==> src/rtl/pnu_debounce_pulse.sv <==
// -----------------------------------------------------------------------------
// pnu_debounce_pulse
//   Turns a raw mechanical push-button into a clean one-cycle clock-enable
//   strobe for the downstream Ce pin. The button passes through a 2-FF
//   synchronizer and then a debounce FSM with a stability counter. A one-shot
//   stage emits the strobe, and the emitted strobes are counted.
//
// Optional feature macro: PNU_DEBOUNCE_REPEAT_EN
//   When it is defined, holding the button in HELD auto-repeats the strobe:
//   the first repeat comes REPEAT_DELAY cycles after the press strobe, and
//   later repeats come every REPEAT_PERIOD cycles.
//   When it is undefined, each accepted press gives exactly one strobe and
//   the REPEAT_* parameters are ignored.
//
// Ports
//   clock      in   1  rising-edge clock
//   reset      in   1  synchronous, active-high reset
//   btn_in     in   1  raw asynchronous button level, 1 = pressed
//   en         in   1  1 = allow ce_out strobes (FSM runs regardless)
//   ce_out     out  1  one-cycle strobe per accepted press / repeat
//   btn_level  out  1  debounced button level
//   pulse_cnt  out  8  count of emitted ce_out strobes, wraps 255 -> 0
//
// The FSM state register state_q (type state_e) is the debug view of the
// debouncer and can be bound to directly.
// -----------------------------------------------------------------------------
module pnu_debounce_pulse #(
  parameter int CNT_W         = 16,
  parameter int DEBOUNCE_CYC  = 50000,
  parameter int REPEAT_DELAY  = 25000,
  parameter int REPEAT_PERIOD = 10000
) (
  input  logic       clock,
  input  logic       reset,
  input  logic       btn_in,
  input  logic       en,
  output logic       ce_out,
  output logic       btn_level,
  output logic [7:0] pulse_cnt
);

  localparam logic [CNT_W-1:0] DB_LAST = CNT_W'(DEBOUNCE_CYC - 1);
  localparam logic [CNT_W-1:0] CNT_ONE = CNT_W'(1);

  // IDLE: released and stable; ARM: qualifying a press;
  // HELD: pressed and stable; REL: qualifying a release.
  typedef enum logic [1:0] {
    IDLE = 2'd0,
    ARM  = 2'd1,
    HELD = 2'd2,
    REL  = 2'd3
  } state_e;

  state_e           state_q, state_d;
  logic [CNT_W-1:0] cnt_q, cnt_d;
  logic             s1_q, s2_q;
  logic             ce_q, ce_d;
  logic             level_q, level_d;
  logic [7:0]       pulse_cnt_q, pulse_cnt_d;
  logic             fire;

`ifdef PNU_DEBOUNCE_REPEAT_EN
  localparam logic [CNT_W-1:0] RD_LAST = CNT_W'(REPEAT_DELAY - 1);
  localparam logic [CNT_W-1:0] RP_LAST = CNT_W'(REPEAT_PERIOD - 1);
  // 0: waiting for the first repeat (REPEAT_DELAY); 1: periodic repeats.
  logic phase_q, phase_d;
`else
  logic unused_repeat;
  assign unused_repeat = (REPEAT_DELAY > 0) ^ (REPEAT_PERIOD > 0);
`endif

  // Two-flop synchronizer; the FSM only ever looks at s2_q.
  always_ff @(posedge clock) begin
    if (reset) begin
      s1_q <= 1'b0;
      s2_q <= 1'b0;
    end else begin
      s1_q <= btn_in;
      s2_q <= s1_q;
    end
  end

  // Next-state logic. The counter is shared by press and release
  // qualification, and by repeat timing when that feature is built in.
  always_comb begin
    state_d = state_q;
    cnt_d   = cnt_q;
    fire    = 1'b0;
`ifdef PNU_DEBOUNCE_REPEAT_EN
    phase_d = phase_q;
`endif
    case (state_q)
      IDLE: begin
        if (s2_q) begin
          state_d = ARM;
          cnt_d   = '0;
        end
      end
      ARM: begin
        if (!s2_q) begin
          state_d = IDLE;             // bounce: drop back, no strobe
        end else if (cnt_q == DB_LAST) begin
          state_d = HELD;
          cnt_d   = '0;
          fire    = 1'b1;
`ifdef PNU_DEBOUNCE_REPEAT_EN
          phase_d = 1'b0;
`endif
        end else begin
          cnt_d = cnt_q + CNT_ONE;
        end
      end
      HELD: begin
        if (!s2_q) begin
          state_d = REL;
          cnt_d   = '0;
`ifdef PNU_DEBOUNCE_REPEAT_EN
          phase_d = 1'b0;
        end else if (!phase_q && (cnt_q == RD_LAST)) begin
          fire    = 1'b1;
          cnt_d   = '0;
          phase_d = 1'b1;
        end else if (phase_q && (cnt_q == RP_LAST)) begin
          fire  = 1'b1;
          cnt_d = '0;
        end else begin
          cnt_d = cnt_q + CNT_ONE;
`endif
        end
      end
      REL: begin
        if (s2_q) begin
          state_d = HELD;             // release was a bounce; no strobe
          cnt_d   = '0;
`ifdef PNU_DEBOUNCE_REPEAT_EN
          phase_d = 1'b0;             // repeat timing restarts from DELAY
`endif
        end else if (cnt_q == DB_LAST) begin
          state_d = IDLE;
          cnt_d   = '0;
        end else begin
          cnt_d = cnt_q + CNT_ONE;
        end
      end
      default: begin
        state_d = IDLE;
        cnt_d   = '0;
      end
    endcase

    // A strobe that lands while en=0 is dropped, not deferred.
    ce_d        = fire & en;
    level_d     = (state_d == HELD) || (state_d == REL);
    pulse_cnt_d = pulse_cnt_q;
    if (ce_d) begin
      pulse_cnt_d = pulse_cnt_q + 8'd1;
    end
  end

  always_ff @(posedge clock) begin
    if (reset) begin
      state_q     <= IDLE;
      cnt_q       <= '0;
      ce_q        <= 1'b0;
      level_q     <= 1'b0;
      pulse_cnt_q <= 8'd0;
    end else begin
      state_q     <= state_d;
      cnt_q       <= cnt_d;
      ce_q        <= ce_d;
      level_q     <= level_d;
      pulse_cnt_q <= pulse_cnt_d;
    end
  end

`ifdef PNU_DEBOUNCE_REPEAT_EN
  always_ff @(posedge clock) begin
    if (reset) begin
      phase_q <= 1'b0;
    end else begin
      phase_q <= phase_d;
    end
  end
`endif

  assign ce_out    = ce_q;
  assign btn_level = level_q;
  assign pulse_cnt = pulse_cnt_q;

endmodule

==> config.mk <==
export PLATFORM = ihp-sg13g2
export DESIGN_NAME = pnu_debounce_pulse
export DESIGN_NICKNAME = d
export VERILOG_FILES = /design/src/rtl/pnu_debounce_pulse.sv
export SDC_FILE = /design/constraint.sdc
export NUM_CORES = 1
export LEC_CHECK = 0
export BUFFER_PORTS_ARGS = -buffer_cell sg13g2_buf_2
export CORE_MARGIN = 20
export CORE_UTILIZATION = 50
export CTS_BUF_LIST = sg13g2_buf_2
export DETAILED_ROUTE_END_ITERATION = 10
export HOLD_SLACK_MARGIN = 0.06
export PLACE_DENSITY = 0.7
export SLEW_MARGIN = 20
export SYNTH_ARGS = -nofsm -noshare
export SYNTH_HDL_FRONTEND = slang
export SYNTH_SLANG_ARGS = --single-unit
==> constraint.sdc <==
create_clock -name clock -period 1.5 [get_ports clock]
set_input_delay 0.075 -clock clock [delete_from_list [all_inputs] [get_ports clock]]
set_output_delay 0.075 -clock clock [all_outputs]
set_load 0.005 [all_outputs]
==> results_dict.tcl, run 1 <==
set metrics [dict create \
    diodes 0 \
    post-route-min-period_ns 1.34 \
    power_frac_comb_pct 2.9 \
    worst-r2r-setup-slack_ns 0.16 \
    dp_hpwl_um 3350 \
    pwr-share-clk_pct 21.4 \
    hold_end "pulse_cnt[6]" \
    worstSetupPathType "reg -> reg" \
    max_freq_mhz 748 \
    status "finished, final reports clean" \
    p_sw_share_pct 14.6 \
    synth_simple_gate_area_share_pct 31.3 \
    powerDensity_nw_per_um2 413 \
    numCtsBuffers 9 \
    vias 1252 \
    max_cap_violations 0 \
    layout-drive-gt1-share_pct 12.3 \
    finalHoldViolations 0 \
    rsz0062_at_grt "false" \
    finalNonFillerCells 228 \
    wl_metal2_um 2440 \
    ir_drop_uv 3140 \
    worstSetupStartpoint "cnt_q[10]" \
    setup_viol 0 \
    top_layer "Metal4" \
    synth_comb_area_leader "simple AND/OR/NAND/NOR gates" \
    worstReg2RegEnd "pulse_cnt[3]" \
    wl_metal4_um 13 \
    cp_max_fo 8 \
    first_pass_iters 4 \
    drt_wl_total_um 4360 \
    grt_pass1_wl_um 7410 \
    clock_latency_ns 0.24 \
    hold_depth 6 \
    wl_metal3_um 1910 \
    slew_headroom_pct 89.0 \
    p_sw_uw 202 \
    routedWlPerCell_um 19.1 \
    skew_ns 0.00703 \
    synth_xor_area_share_pct 5.98 \
    clk_path_buf_depth 2 \
    worst_setup_path_start_kind "flip-flop" \
    grt_use_total_pct 4.97 \
    end_kind "flip-flop" \
    tightest_slew_ns 0.277 \
    finalSetupTns_ns 0 \
    dieArea_sq_um 13500 \
    synth_mux_area_share_pct 3.18 \
    timing.final.crit_share_pct 89.1 \
    synthToLayoutAreaGrowth_pct 15.0 \
    cts_max_level 3 \
    drcViolationCount 0 \
    worstHoldPathType "in -> reg" \
    drt_iter0_drc 38 \
    root_buffer "buf_2" \
    worstReg2RegStart "cnt_q[10]" \
    start_util_pct 53.5 \
    final_max_slew_viol_count 0 \
    fin_nets 231 \
    drv_fanout 0 \
    p_int_mw 1.18 \
    die_h_um 116 \
    ios 14 \
    crit_arrival_ns 1.46 \
    synthDistinctLibCells 29 \
    gp_congestion 0.516 \
    final_cell_mix "dfrbpq_1, tiehi, buf_2" \
    fp.dieW_um 116 \
    clkTransAtPathRegs_ns 0.05 \
    coreArea_sq_um 5450 \
    numClockSinks 29 \
    avgSynthCellArea_sq_um 16.6 \
    ys_warn_count 1 \
    antenna_found_initial 0 \
    rr_worst_depth 5 \
    worst_ep_required_time_ns 1.63 \
    synth_seq_cells 29 \
    grt_max_degree 9 \
    power.leakage_nw 143 \
    worstHoldStart "en" \
    syn_inst 175 \
    taps 0 \
    rows 19 \
    dp_cells 214 \
    synth-compound-area-share_pct 7.66 \
    ys_seq_area_share_pct 48.8 \
    port_buffers 13 \
    power_frac_seq_pct 75.7 \
    first_global_vias 1310 \
    synth_area_sq_um 2910 \
    cts_tree "done" \
    fillers 294 \
    ant_nets 0 \
    overflow 0 \
    avgViaCountPerCell 5.49 \
]
## critical path, cell delays in order, from the launching register on
cell      delay [ns]
dfrbpq_1        0.25
nor4_2          0.21
and2_1          0.14
nand3_1         0.25
nor4_2          0.20
mux2_1          0.19
## registers in the layout, indices dropped and copies added (netlist names)
name,cells
cnt_q,16
pulse_cnt,8
state_q,2
ce_out,1
s1_q,1
s2_q,1
## power by group through the flow
| stage | clock network, mW | logic (mW) | registers [mW] |
|---|---|---|---|
| 2_1_floorplan | 0 | 0.0282 | 1.06 |
| 6_report | 0.296 | 0.0400 | 1.05 |
| 3_3_place_gp | 0 | 0.0348 | 1.06 |
| 3_5_place_dp | 0 | 0.0357 | 1.06 |
| 4_1_cts | 0.309 | 0.0389 | 1.05 |
| 5_1_grt | 0.345 | 0.0455 | 1.04 |
## routing by layer
layer,GRT usage [%],up-vias
Metal2,13.0,548
Metal5,0,-
Metal1,-,700
Metal3,7.58,4
Metal4,0,0
## final cells by class
type                            instances  area [sq um]  share of cell area, %
Inverter                                3          16.3                  0.488
Tie cell                               29           210                   6.28
Timing Repair Buffer                   22           201                   6.01
Multi-Input combinational cell        133          1400                   41.9
Clock inverter                          3          16.3                  0.488
Clock buffer                            9          81.6                   2.44
Sequential cell                        29          1420                   42.4
## cell families (layout without fill, tap and decap cells)
logic type	Yosys count	after routing
AND/OR/NAND/NOR	94	94
buffers and inverters	12	37
other	1	29
AO/OA/AOI/OAI	22	22
multiplexers	5	5
flip-flops	29	29
XOR/XNOR	12	12
## what timing repair did
action / CTS / global route
hold buffers: 2 / 0
gates resized for setup: 0 / 0
hold endpoints to repair: 3 / 0
setup buffers: 0 / 0
## worst max path at each step
stage	endpoint	slack [ns]
global placement	pulse_cnt[3]	0.22
detailed placement	pulse_cnt[3]	0.17
CTS	pulse_cnt[3]	0.14
finish	pulse_cnt[3]	0.16
global route	pulse_cnt[3]	0.06
floorplan	pulse_cnt[3]	0.20
## cell usage after synthesis, drive strengths merged
| cell | instances | area share [%] |
|---|---|---|
| or2 | 1 | 0.31 |
| and4 | 6 | 3.1 |
| o21ai | 10 | 3.1 |
| nand4 | 5 | 1.9 |
| nand2b | 6 | 2.1 |
| nor4 | 4 | 2.6 |
| or3 | 1 | 0.44 |
| nand3 | 9 | 2.8 |
| dfrbpq | 29 | 49 |
| a21o | 5 | 2.2 |
| nand3b | 4 | 1.7 |
| inv | 3 | 0.56 |
| nor2b | 8 | 2.5 |
| nor3 | 10 | 3.1 |
| xnor2 | 2 | 1.0 |
| nand2 | 11 | 2.7 |
| mux2 | 5 | 3.2 |
| and3 | 1 | 0.44 |
| nor2 | 17 | 4.2 |
| buf | 9 | 2.2 |
| a221oi | 1 | 0.50 |
| tiehi | 1 | 0.25 |
| a21oi | 6 | 1.9 |
| xor2 | 10 | 5.0 |
| and2 | 11 | 3.4 |
## per-stage QoR
step	utilization [%]	setup slack [ns]	area (sq um)	power [mW]	hold WS, ns
finish	61.5	0.163	3350	1.38	0.190
global route	61.5	0.0565	3350	1.43	0.190
CTS	61.5	0.143	3350	1.39	0.179
detailed placement	59.1	0.167	3220	1.10	0.236
global placement	59.1	0.223	3220	1.10	0.231
floorplan	-	0.203	3120	1.09	0.165
Note: power is estimated with default switching activity, not from simulation.
==> run 2: changes to the inputs <==
--- a/config.mk
+++ b/config.mk
@@ -12,6 +12,7 @@
 export DETAILED_ROUTE_END_ITERATION = 10
 export HOLD_SLACK_MARGIN = 0.06
 export PLACE_DENSITY = 0.7
+export RECOVER_POWER = 50
 export SLEW_MARGIN = 20
 export SYNTH_ARGS = -nofsm -noshare
 export SYNTH_HDL_FRONTEND = slang
==> results_dict.tcl, run 2 (synthesis gave the netlist of run 1 again) <==
set metrics [dict create \
    cp_cell_sequence "nor4_2, and2_1, nand3_1, nor4_2, mux2_1" \
    layout-drive-gt1-share_pct 7.46 \
    placed_area_sq_um 3220 \
    grt_use_total_pct 4.97 \
    taps 0 \
    worst_path_max_delay_cell "dfrbpq_1" \
    numCtsBuffers 9 \
    rsz0062_at_grt "false" \
    utilization_pct 61.1 \
    worst-r2r-setup-slack_ns 0.16 \
    dp_slack_ns 0.167 \
    vias 1251 \
    clk_path_buf_depth 2 \
    ant_nets 0 \
    numClockSinks 29 \
    drcViolationCount 0 \
    final_cell_mix "dfrbpq_1, tiehi, buf_1" \
    drv_fanout 0 \
    dieArea_sq_um 13500 \
    fillers 297 \
    path_buf_inv 0 \
    rr_worst_depth 5 \
    ir_drop_uv 2630 \
    layout_setup_ws_ns 0.163 \
    diodes 0 \
    synthToLayoutAreaGrowth_pct 14.3 \
    routedWlPerCell_um 19.0 \
    worst_ep_required_time_ns 1.63 \
    fin_nets 231 \
    largest_register_ffs 16 \
    crit_arrival_ns 1.46 \
    post_cts_resized 0 \
    grt_pass1_wl_um 7410 \
    hold_depth 6 \
    cts_max_level 3 \
    timing.final.crit_share_pct 89.1 \
    coreArea_sq_um 5450 \
    worstSetupPathType "reg -> reg" \
    critPathMostFrequentCell "nor4_2" \
    drt_iter0_drc 39 \
    root_buffer "buf_2" \
    ios 14 \
    hold_end "pulse_cnt[6]" \
    drt_wl_total_um 4340 \
    worstReg2RegStart "cnt_q[10]" \
    cts_tree "done" \
    die_h_um 116 \
    end_kind "flip-flop" \
    power.leakage_nw 143 \
    worstReg2RegEnd "pulse_cnt[3]" \
    finalSetupTns_ns 0 \
    clock_latency_ns 0.24 \
    max_stage_delay_ns 0.25 \
    regMostFlops "cnt_q" \
    worstHoldPathType "in -> reg" \
    fp.dieW_um 116 \
    grt_max_degree 9 \
    gp_congestion 0.516 \
    skew_ns 0.00592 \
    post_cts.repair.setup_buffers 0 \
    start_util_pct 53.5 \
    cpLargestDelayFamily "simple AND/OR/NAND/NOR gates" \
    clkTransAtPathRegs_ns 0.05 \
    max_freq_mhz 748 \
    hold_buffers 2 \
    port_buffers 13 \
    dp_hpwl_um 3350 \
    slew_headroom_pct 88.9 \
    status "finished, final reports clean" \
    avgViaCountPerCell 5.49 \
    tightest_slew_ns 0.277 \
    post-route-min-period_ns 1.34 \
    antenna_found_initial 0 \
    first_pass_iters 4 \
    setup_viol 0 \
    rows 19 \
    finalHoldViolations 0 \
    powerDensity_nw_per_um2 415 \
    worst_setup_path_start_kind "flip-flop" \
    final_max_slew_viol_count 0 \
    max_cap_violations 0 \
    overflow 0 \
    fin_area_sq_um 3330 \
    first_global_vias 1310 \
    cp_max_fo 8 \
    worstHoldStart "en" \
]
[run 2: changes by cell type in the layout (fill, tap and decap cells not counted)]
cell	before	now
buf_1	7	18
buf_2	22	11
[run 2: area by class of cell]
type	count	area [sq um]	area share, %
repair buffers	22	181	5.45
clock inverters	3	16.3	0.490
flip-flops and latches	29	1420	42.7
multi-input cells	133	1400	42.1
inverters	3	16.3	0.490
tie cells	29	210	6.32
clock buffers	9	81.6	2.45
[run 2: worst max path at each step]
| stage | cells after the start | slack [ns] | end | start |
|---|---|---|---|---|
| 4_1_cts | 5 | 0.14 | pulse_cnt[3] | cnt_q[2] |
| 2_1_floorplan | 6 | 0.20 | pulse_cnt[3] | cnt_q[10] |
| 3_3_place_gp | 5 | 0.22 | pulse_cnt[3] | cnt_q[1] |
| 6_report | 5 | 0.16 | pulse_cnt[3] | cnt_q[10] |
| 3_5_place_dp | 5 | 0.17 | pulse_cnt[3] | cnt_q[1] |
| 5_1_grt | 5 | 0.06 | pulse_cnt[3] | cnt_q[10] |
[run 2: through the flow]
| stage | hold slack (ns) | cells | power (mW) |
|---|---|---|---|
| CTS | 0.179 | 228 | 1.39 |
| floorplan | 0.165 | 203 | 1.09 |
| global route | 0.190 | 228 | 1.43 |
| finish | 0.192 | 228 | 1.38 |
| global placement | 0.231 | 214 | 1.10 |
| detailed placement | 0.236 | 214 | 1.10 |
[run 2: worst register-to-register path: cells and delay by family, from the launching register on]
kind,cells,stage delay (ns)
DFF,1,0.25
muxes,1,0.19
and+or+nand+nor,4,0.80
[run 2: metal layers]
| metal | track usage [%] | routed length, um | vias to the layer above |
|---|---|---|---|
| Metal1 | - | - | 700 |
| Metal2 | 13.0 | 2430 | 547 |
| Metal3 | 7.58 | 1900 | 4 |
| Metal4 | 0 | 13 | 0 |
| Metal5 | 0 | 0 | - |
[run 2: report_power, final]
group	switching, mW	internal (mW)
Clock	0.173	0.123
Combinational	0.0262	0.0134
Sequential	0.00205	1.04
==> run 3: changes to the inputs <==
--- a/config.mk
+++ b/config.mk
@@ -5,13 +5,13 @@
 export SDC_FILE = /design/constraint.sdc
 export NUM_CORES = 1
 export LEC_CHECK = 0
+export ABC_AREA = 1
 export BUFFER_PORTS_ARGS = -buffer_cell sg13g2_buf_2
 export CORE_MARGIN = 20
-export CORE_UTILIZATION = 50
+export CORE_UTILIZATION = 30
 export CTS_BUF_LIST = sg13g2_buf_2
 export DETAILED_ROUTE_END_ITERATION = 10
 export HOLD_SLACK_MARGIN = 0.06
-export PLACE_DENSITY = 0.7
 export RECOVER_POWER = 50
 export SLEW_MARGIN = 20
 export SYNTH_ARGS = -nofsm -noshare
==> results_dict.tcl, run 3 <==
set metrics [dict create \
    status "finished, final reports clean" \
    worstHoldPathType "reg -> reg" \
    drt_wl_total_um 4370 \
    tightest_slew_ns 0.285 \
    synth_area_leaders "dfrbpq_1, nand2_1, nor2_1" \
    cp_max_fo 8 \
    coreArea_sq_um 8750 \
    vias 1268 \
    drcViolationCount 0 \
    syn_inst 193 \
    clock_latency_ns 0.25 \
    drt_iter0_drc 51 \
    synth_area_sq_um 2830 \
    worstSetupPathType "reg -> reg" \
    layout_setup_ws_ns 0.228 \
    post_cts.repair.setup_buffers 0 \
    avgViaCountPerCell 5.03 \
    p_sw_uw 203 \
    crit_arrival_ns 1.40 \
    layout-drive-gt1-share_pct 7.54 \
    clkTransAtPathRegs_ns 0.05 \
    grt_pass1_wl_um 7370 \
    diodes 0 \
    synth_most_common_cell "nand2_1" \
    final_cell_mix "nand2_1, dfrbpq_1, tiehi" \
    placed_area_sq_um 3160 \
    numCtsBuffers 9 \
    synthToLayoutAreaGrowth_pct 16.0 \
    post_cts_resized 0 \
    fp.dieW_um 137 \
    synthDistinctLibCells 27 \
    rsz0062_at_grt "false" \
    final_max_slew_viol_count 0 \
    dp_slack_ns 0.239 \
    power.leakage_nw 344 \
    rows 24 \
    taps 0 \
    regMostFlops "cnt_q" \
    p_sw_share_pct 14.7 \
    first_pass_iters 4 \
    powerDensity_nw_per_um2 422 \
    dieArea_sq_um 18800 \
    synth_xor_area_share_pct 4.62 \
    die_h_um 137 \
    power_frac_seq_pct 75.6 \
    power_frac_comb_pct 2.6 \
    largest_register_ffs 16 \
    max_cap_violations 0 \
    avgSynthCellArea_sq_um 14.6 \
    overflow 0 \
    ir_drop_uv 2210 \
    timing.final.crit_share_pct 84.8 \
    synth_top_cell_by_area "dfrbpq_1" \
    cts_tree "done" \
    port_buffers 13 \
    ant_nets 0 \
    dp_hpwl_um 3400 \
    drv_fanout 0 \
    fin_nets 255 \
    hold_slack_ns 0.268 \
    synth_simple_gate_area_share_pct 32.4 \
    numClockSinks 29 \
    setup_viol 0 \
    root_buffer "buf_2" \
    synth_flop_cell "dfrbpq_1" \
    utilization_pct 37.5 \
    post-route-min-period_ns 1.27 \
    finalSetupTns_ns 0 \
    grt_use_total_pct 3.52 \
    finalHoldViolations 0 \
    start_util_pct 32.3 \
    first_global_vias 1357 \
    worst_ep_required_time_ns 1.62 \
    gp_congestion 0.489 \
    slew_headroom_pct 88.6 \
    routedWlPerCell_um 17.3 \
    p_int_mw 1.18 \
    synth_top_area_share_pct 50.3 \
    antenna_found_initial 0 \
    ys_seq_area_share_pct 50.3 \
    cts_max_level 3 \
    skew_ns 0.00972 \
    ios 14 \
    grt_max_degree 9 \
    end_kind "flip-flop" \
    synth-compound-area-share_pct 6.48 \
    fin_area_sq_um 3280 \
    worst_setup_path_start_kind "flip-flop" \
    synth_commonest_cells "nand2_1, dfrbpq_1, nor2_1, inv_1, a21oi_1" \
    pwr-share-clk_pct 21.8 \
    final_common_cell "nand2_1" \
    synth_comb_area_leader "simple AND/OR/NAND/NOR gates" \
    synth_seq_cells 29 \
    clk_path_buf_depth 2 \
    synth_mux_area_share_pct 0 \
    max_freq_mhz 786 \
    ys_warn_count 1 \
]
## run 3: cell count changes after synthesis, moves of 5 or more
cell	change
nor2_1	+11
and2_1	-6
o21ai_1	-6
nand2_1	+22
xor2_1	-6
inv_1	+18
and4_1	-5
a21oi_1	+6
buf_1	-8
## run 3: timing repair
item,in CTS,in global routing
hold buffers,3,0
setup endpoints to repair,0,0
endpoints found under the hold margin,4,0
## run 3: final timing paths
| check | start | endpoint | slack [ns] | depth (start not counted) |
|---|---|---|---|---|
| worst max-delay path | cnt_q[6] | pulse_cnt[7] | 0.23 | 9 |
| worst min register to register | s1_q | s2_q | 0.27 | 1 |
| worst min-delay path | s1_q | s2_q | 0.27 | 1 |
| worst max register to register | cnt_q[6] | pulse_cnt[7] | 0.23 | 9 |
## run 3: through the flow
step	std cells	total power [mW]
finish	252	1.38
global route	252	1.43
CTS	252	1.39
detailed placement	237	1.09
global placement	237	1.09
floorplan	221	1.08
## run 3: cell type report
cell class,count,area [sq um]
fill,594,5470
sequential,29,1420
multi-input combinational,137,1230
tie,29,210
timing repair buffer,22,191
inverter,23,131
clock buffer,9,81.6
clock inverter,3,16.3
## run 3: power groups by stage
stage / sequential (mW) / combinational [mW] / clock [mW]
floorplan: 1.06 / 0.0229 / 0
global placement: 1.06 / 0.0305 / 0
detailed placement: 1.06 / 0.0304 / 0
CTS: 1.04 / 0.0353 / 0.315
global route: 1.04 / 0.0407 / 0.347
finish: 1.05 / 0.0354 / 0.302
## run 3: kinds of logic (layout without fill, tap and decap cells)
| group | Yosys count | in the layout |
|---|---|---|
| XOR/XNOR | 9 | 9 |
| AND/OR/NAND/NOR | 109 | 109 |
| flip-flops | 29 | 29 |
| other | 1 | 29 |
| buffers and inverters | 26 | 57 |
| AO/OA/AOI/OAI | 19 | 19 |
## run 3: worst max-delay path, cell delays in order (launching register included)
cell      delay, ns
dfrbpq_1       0.22
inv_1          0.06
nor4_1         0.15
nand4_1        0.21
nor2_1         0.09
nand3_1        0.08
buf_1          0.16
buf_1          0.11
nand2_1        0.03
a21oi_1        0.05
## run 3: metal layers
layer	global-route usage (%)	wire, um	up-vias
Metal1	-	-	726
Metal4	0.0489	57	0
Metal5	0	0	-
Metal2	8.66	2400	526
Metal3	5.74	1900	16
